==> src/rtl/uart_mmio_pkg.sv <==
// Shared constants for the memory-mapped UART controller: register offsets,
// status bit positions and the default I/O window base.
package uart_mmio_pkg;

  localparam logic [31:0] IO_BASE_DEFAULT = 32'h8000_0000;

  // Byte offsets within the I/O window (only addr[4:2] is decoded).
  localparam logic [4:0] OFF_TXSTAT = 5'h00;
  localparam logic [4:0] OFF_RXSTAT = 5'h04;
  localparam logic [4:0] OFF_RXDATA = 5'h08;
  localparam logic [4:0] OFF_TXDATA = 5'h0C;
  localparam logic [4:0] OFF_CYCLE  = 5'h10;
  localparam logic [4:0] OFF_LEVEL  = 5'h14;

  // Status register bit positions (shared by TX and RX status).
  localparam int unsigned STAT_AVAIL = 0;
  localparam int unsigned STAT_OVF   = 1;

endpackage

==> src/rtl/sync_fifo.sv <==
// Single-clock FIFO with combinational head output. A push into a full FIFO is
// accepted only when a pop happens on the same edge; a pop of an empty FIFO is ignored.
module sync_fifo #(
  parameter int unsigned WIDTH = 8,
  parameter int unsigned DEPTH = 8,
  localparam int unsigned AW = $clog2(DEPTH),
  localparam int unsigned CW = AW + 1
) (
  input  logic             clk,
  input  logic             reset,
  input  logic             push,
  input  logic [WIDTH-1:0] din,
  input  logic             pop,
  output logic [WIDTH-1:0] dout,
  output logic             full,
  output logic             empty,
  output logic [CW-1:0]    count
);

  logic [WIDTH-1:0] mem [DEPTH];
  logic [AW-1:0]    rdPtr;
  logic [AW-1:0]    wrPtr;
  logic             doPush;
  logic             doPop;

  assign full   = (count == CW'(DEPTH));
  assign empty  = (count == '0);
  assign doPop  = pop & ~empty;
  assign doPush = push & (~full | doPop);
  assign dout   = mem[rdPtr];

  always_ff @(posedge clk or posedge reset) begin
    if (reset) begin
      rdPtr <= '0;
      wrPtr <= '0;
      count <= '0;
    end else begin
      if (doPush) wrPtr <= wrPtr + AW'(1);
      if (doPop)  rdPtr <= rdPtr + AW'(1);
      if (doPush && !doPop)      count <= count + CW'(1);
      else if (doPop && !doPush) count <= count - CW'(1);
    end
  end

  // Storage needs no reset: entries are only visible once pushed.
  always_ff @(posedge clk) begin
    if (doPush) mem[wrPtr] <= din;
  end

endmodule

==> src/rtl/uart_mmio_ctrl.sv <==
// Memory-mapped UART controller: decodes CPU loads/stores in the I/O window and
// buffers UART traffic in TX/RX FIFOs with sticky overflow flags and a cycle counter.
module uart_mmio_ctrl
  import uart_mmio_pkg::*;
#(
  parameter int unsigned DATA_W   = 8,
  parameter int unsigned TX_DEPTH = 8,
  parameter int unsigned RX_DEPTH = 8,
  parameter logic [31:0] IO_BASE  = IO_BASE_DEFAULT
) (
  input  logic              clk,
  input  logic              reset,
  input  logic              stall,
  input  logic [31:0]       addr,
  input  logic [31:0]       wdata,
  input  logic              we,
  input  logic              re,
  output logic              io_sel,
  output logic [31:0]       rdata,
  output logic [DATA_W-1:0] DataIn,
  output logic              DataInValid,
  input  logic              DataInReady,
  input  logic [DATA_W-1:0] DataOut,
  input  logic              DataOutValid,
  output logic              DataOutReady
);

  localparam int unsigned TXCW = $clog2(TX_DEPTH) + 1;
  localparam int unsigned RXCW = $clog2(RX_DEPTH) + 1;

  logic              access;
  logic              rdAcc;
  logic              wrAcc;
  logic [4:0]        offByte;
  logic              txPush;
  logic              txPop;
  logic              txFull;
  logic              txEmpty;
  logic [TXCW-1:0]   txCount;
  logic              rxPop;
  logic              rxFull;
  logic              rxEmpty;
  logic [RXCW-1:0]   rxCount;
  logic [DATA_W-1:0] rxHead;
  logic              txOvf;
  logic              rxOvf;
  logic [31:0]       cycleCnt;
  logic [31:0]       cycleNext;
  logic [31:0]       readVal;
  logic              unusedBits;

  assign io_sel  = (addr[31:28] == IO_BASE[31:28]);
  assign access  = io_sel & ~stall & (re | we);
  assign rdAcc   = access & re;
  assign wrAcc   = access & we;
  assign offByte = {addr[4:2], 2'b00};

  assign txPush       = wrAcc & (offByte == OFF_TXDATA);
  assign txPop        = DataInValid & DataInReady;
  assign rxPop        = rdAcc & (offByte == OFF_RXDATA);
  assign DataInValid  = ~txEmpty;
  assign DataOutReady = 1'b1;

  assign unusedBits = ^{addr[27:5], addr[1:0], wdata[31:DATA_W]};

  sync_fifo #(
    .WIDTH (DATA_W),
    .DEPTH (TX_DEPTH)
  ) u_tx_fifo (
    .clk   (clk),
    .reset (reset),
    .push  (txPush),
    .din   (wdata[DATA_W-1:0]),
    .pop   (txPop),
    .dout  (DataIn),
    .full  (txFull),
    .empty (txEmpty),
    .count (txCount)
  );

  sync_fifo #(
    .WIDTH (DATA_W),
    .DEPTH (RX_DEPTH)
  ) u_rx_fifo (
    .clk   (clk),
    .reset (reset),
    .push  (DataOutValid),
    .din   (DataOut),
    .pop   (rxPop),
    .dout  (rxHead),
    .full  (rxFull),
    .empty (rxEmpty),
    .count (rxCount)
  );

  // Counter reads return the post-edge value, so a read right after a clear sees 1.
  assign cycleNext = (wrAcc && offByte == OFF_CYCLE) ? 32'd0 : cycleCnt + 32'd1;

  always_comb begin
    readVal = '0;
    case (offByte)
      OFF_TXSTAT: begin
        readVal[STAT_AVAIL] = ~txFull;
        readVal[STAT_OVF]   = txOvf;
      end
      OFF_RXSTAT: begin
        readVal[STAT_AVAIL] = ~rxEmpty;
        readVal[STAT_OVF]   = rxOvf;
      end
      OFF_RXDATA: if (!rxEmpty) readVal[DATA_W-1:0] = rxHead;
      OFF_CYCLE:  readVal = cycleNext;
      OFF_LEVEL:  readVal = (32'(rxCount) << 8) | 32'(txCount);
      default:    readVal = '0;
    endcase
  end

  always_ff @(posedge clk or posedge reset) begin
    if (reset) begin
      txOvf    <= 1'b0;
      rxOvf    <= 1'b0;
      cycleCnt <= '0;
      rdata    <= '0;
    end else begin
      cycleCnt <= cycleNext;
      if (rdAcc) rdata <= readVal;
      if (txPush && txFull && !txPop) txOvf <= 1'b1;
      else if (wrAcc && offByte == OFF_TXSTAT) txOvf <= 1'b0;
      // A drop in the same cycle as a clear wins, so no overflow event is lost.
      if (DataOutValid && rxFull && !rxPop) rxOvf <= 1'b1;
      else if (wrAcc && offByte == OFF_RXSTAT) rxOvf <= 1'b0;
    end
  end

endmodule
==> config.mk <==
export PLATFORM = ihp-sg13g2
export DESIGN_NAME = uart_mmio_ctrl
export DESIGN_NICKNAME = d
export VERILOG_FILES = /design/src/rtl/uart_mmio_pkg.sv /design/src/rtl/sync_fifo.sv /design/src/rtl/uart_mmio_ctrl.sv
export SDC_FILE = /design/constraint.sdc
export NUM_CORES = 1
export LEC_CHECK = 0
export ABC_AREA = 1
export BUFFER_PORTS_ARGS = -buffer_cell sg13g2_buf_2
export CAP_MARGIN = 20
export CORE_MARGIN = 20
export CORE_UTILIZATION = 55
export CTS_CLUSTER_SIZE = 8
export DETAILED_ROUTE_END_ITERATION = 10
export GPL_TIMING_DRIVEN = 0
export PLACE_DENSITY = 0.76
export SLEW_MARGIN = 40
export SYNTH_ARGS = -nofsm -noshare
export SYNTH_HDL_FRONTEND = slang
export SYNTH_SLANG_ARGS = --single-unit
==> constraint.sdc <==
create_clock -name clk -period 6.1 [get_ports clk]
set_clock_uncertainty 0.2 [all_clocks]
set_input_delay 1.22 -clock clk [delete_from_list [all_inputs] [get_ports clk]]
set_output_delay 1.22 -clock clk [all_outputs]
set_load 0.05 [all_outputs]
==> results.txt <==
Cell area after placement -> 19800 µm²
Part of the Yosys area used for sequential elements -> 58.7%
Area of the die -> 48500 µm²
TAP cells -> 0
Skew-Pair Late Insertion Delay -> 0.30 ns
Number of antenna cells inserted -> 0
Final-report hold violation count -> 0
PnR worst setup slack -> 2.62 ns
Proportion of netlist area held by the largest area contributor -> 58.7%
Status -> finished clean
Worst path slowest cell -> nand2_1
Total clock buffers created by CTS -> 32
First-pass GRT wire length -> 54500 µm
TritonCTS clock tree -> built
Power Dens Cells -> 199 nW/µm²
Kind of critical path -> in2reg
Register clock-pin slew on the reported worst setup and hold paths -> 0.03 ns
Count of warnings emitted by yosys -> 1
Slew at the pin closest to its max-slew limit -> 0.591 ns
Post-DP HPWL -> 26800 µm
Worst path cell trace -> buf_2 -> nor4_1 -> and2_1 -> and2_1 -> buf_1 -> inv_1 -> o21ai_1 -> nand2_1 -> nor2_1 -> inv_1 -> nor2_1 -> nand2_1 -> buf_1 -> buf_1 -> o21ai_1
Detail Route Antenna Nets -> 0
Register cell area after layout -> 10500 µm²
Final design instance area without fill -> 21200 µm²
Initial antenna violation count -> 0
Floorplan Core Area -> 31300 µm²
Nature of the critical path startpoint -> input port
Cell count after synthesis -> 1093
Top achievable clock speed -> 288 MHz
Post-synthesis average cell area -> 16.3 µm²
Residual overflow from global routing -> 0
# H-tree levels -> 2
Biggest fanout along the worst timing path -> 8
Setup TNS -> 0 ns
Number of vias per cell after detailed routing -> 5.91
#FFs+latches synth -> 214
Worst EP arrival -> 3.44 ns
Worst Setup Slack post-DPL -> 2.33 ns
Filler-free cell count of the finished design -> 1382
Std cell rows -> 46
Count of buffers from port buffering -> 71
Commonest register cell after synthesis -> dfrbpq_1
Hold crit path type -> reg2reg
Metal2 Wirelength -> 18100 µm
Routability congestion estimate -> 0.498
Fin. max-slew vios -> 0
Most used cell, CP -> buf_1
Metal4 wire length -> 1380 µm
Maximum number of pins on one net before global-route repair -> 9
GRT Total Usage -> 9.58%
Detailed-routed wire length on Metal3 -> 15400 µm
Average detailed-routed wire length per instance -> 25.3 µm
Top-count cell post-synth -> dfrbpq_1
# DRC -> 0
Max-fanout violation count -> 0
Total Routed Length -> 34900 µm
CTS Root Buffer Type -> buf_8
Nets -> 1461
Number of setup buffers added after CTS -> 0
Maximum single-stage delay on the critical path -> 0.26 ns
Number of DRC markers in iteration 0 -> 439
Worst hold-check slack -> 0.0857 ns
Highest metal layer with signal wires -> Metal5
Number of filler cells placed in the layout -> 1505
Static leakage -> 749 nW
Horizontal extent of the die -> 220 µm
Most area-consuming cells after synthesis -> dfrbpq_1, o21ai_1, nand2_1, inv_1, nor2_1
Vertical die dimension -> 220 µm
# resized after CTS -> 0
Cell area after synthesis -> 17900 µm²
Number of hold-repair buffers added at the cts stage -> 0
Top Ports -> 122
Setup repair after global routing missed its margin -> no
Top post-synthesis cells by count -> dfrbpq_1, nand2_1, o21ai_1
Worst max-slew margin expressed relative to the limit -> 76.4%
Drt pass-1 iters -> 5
Cells after DPL -> 1348
Worst-case clock buffer depth -> 3
Number of global-route vias before repair -> 8273
Required @ worst endpoint -> 6.06 ns
Synth-to-layout area growth -> 18.9%
Most area-hungry cell type in the Yosys netlist -> dfrbpq_1
Layout cell share with drive strength beyond 1 -> 8.39%
Count of clock tree sinks -> 214
Number of max-cap violations -> 0
Crit end category -> flop
Starting density of the core -> 57.0%
VDD IR-drop max -> 14.7 mV
Area of the multi-input gates -> 6300 µm²
Final Util -> 67.8%
Setup violations, final -> 0
Post-synthesis cell type count -> 27
Total Power Consumption -> 4.22 mW
Min Tclk post-route -> 3.48 ns
Final worst path period share -> 57.0%
Count of vias placed by the detailed router -> 8161
[logic make-up (layout without fill, tap and decap cells)]
group | Yosys count | in the layout | share of synthesized area (%)
AO/OA/AOI/OAI | 265 | 265 | 14.3
XOR/XNOR | 17 | 17 | 1.38
buffers and inverters | 174 | 335 | 5.95
flip-flops | 214 | 214 | 58.7
multiplexers | 9 | 9 | 0.915
other | 1 | 129 | 0.0407
AND/OR/NAND/NOR | 413 | 413 | 18.7
[where the power goes]
group	total, mW	switching (mW)	internal, mW
Clock	1.12	0.391	0.724
Combinational	0.719	0.465	0.253
Sequential	2.38	0.0983	2.29
Total	4.22	0.955	3.26
[layout by cell type, fill, tap and decap left out, types with 28 or more instances in the layout]
cell / netlist / layout
nand2b_1: 28 / 28
inv_1: 114 / 114
buf_2: 1 / 72
tiehi: 1 / 129
nor2_1: 65 / 65
nor3_1: 28 / 28
o21ai_1: 186 / 186
a21oi_1: 32 / 32
dfrbpq_1: 214 / 214
nand3_1: 47 / 47
buf_16: 0 / 28
nand2_1: 206 / 206
buf_1: 58 / 114
[metal layers]
metal | track usage (%) | vias to the layer above
Metal1 | - | 4262
Metal2 | 23.7 | 3696
Metal3 | 15.3 | 201
Metal4 | 0.192 | 2
Metal5 | 0 | -
[final timing paths]
| kind | from | end | slack [ns] | cells past startpoint |
|---|---|---|---|---|
| worst max-delay path | addr[30] | u_rx_fifo.mem[7][4] | 2.62 | 15 |
| worst min-delay path | u_rx_fifo.mem[1][3] | u_rx_fifo.mem[1][3] | 0.09 | 2 |
| worst max register to register | cycleCnt[0] | rdata[31] | 3.37 | 13 |
| worst min register to register | u_rx_fifo.mem[1][3] | u_rx_fifo.mem[1][3] | 0.09 | 2 |
| max in group asynchronous | reset | cycleCnt[1] | 3.61 | 6 |
| min in group asynchronous | reset | u_tx_fifo.count[2] | 1.26 | 3 |
[critical path: cells and delay by family]
family                 cells  cell delay (ns)
AO/OA/AOI/OAI              2             0.27
buffers and inverters      6             0.79
AND/OR/NAND/NOR            7             1.16
[final cells by class]
type | instances | share of cell area, %
Clock buffer | 33 | 6.54
Inverter | 115 | 2.97
Buffer | 59 | 2.03
Clock inverter | 1 | 0.0342
Tie cell | 129 | 4.41
Multi-Input combinational cell | 704 | 29.7
Timing Repair Buffer | 127 | 4.95
Sequential cell | 214 | 49.4
[sequential cells by signal, summed over array words and instances (netlist names), 3 cells and up]
signal,cells
u_tx_fifo.count,4
cycleCnt,32
u_tx_fifo.rdPtr,3
u_rx_fifo.count,4
rdata,32
u_rx_fifo.wrPtr,3
u_tx_fifo.wrPtr,3
u_rx_fifo.rdPtr,3
u_tx_fifo.mem,64
u_rx_fifo.mem,64
Note: power is estimated with default switching activity, not from simulation.
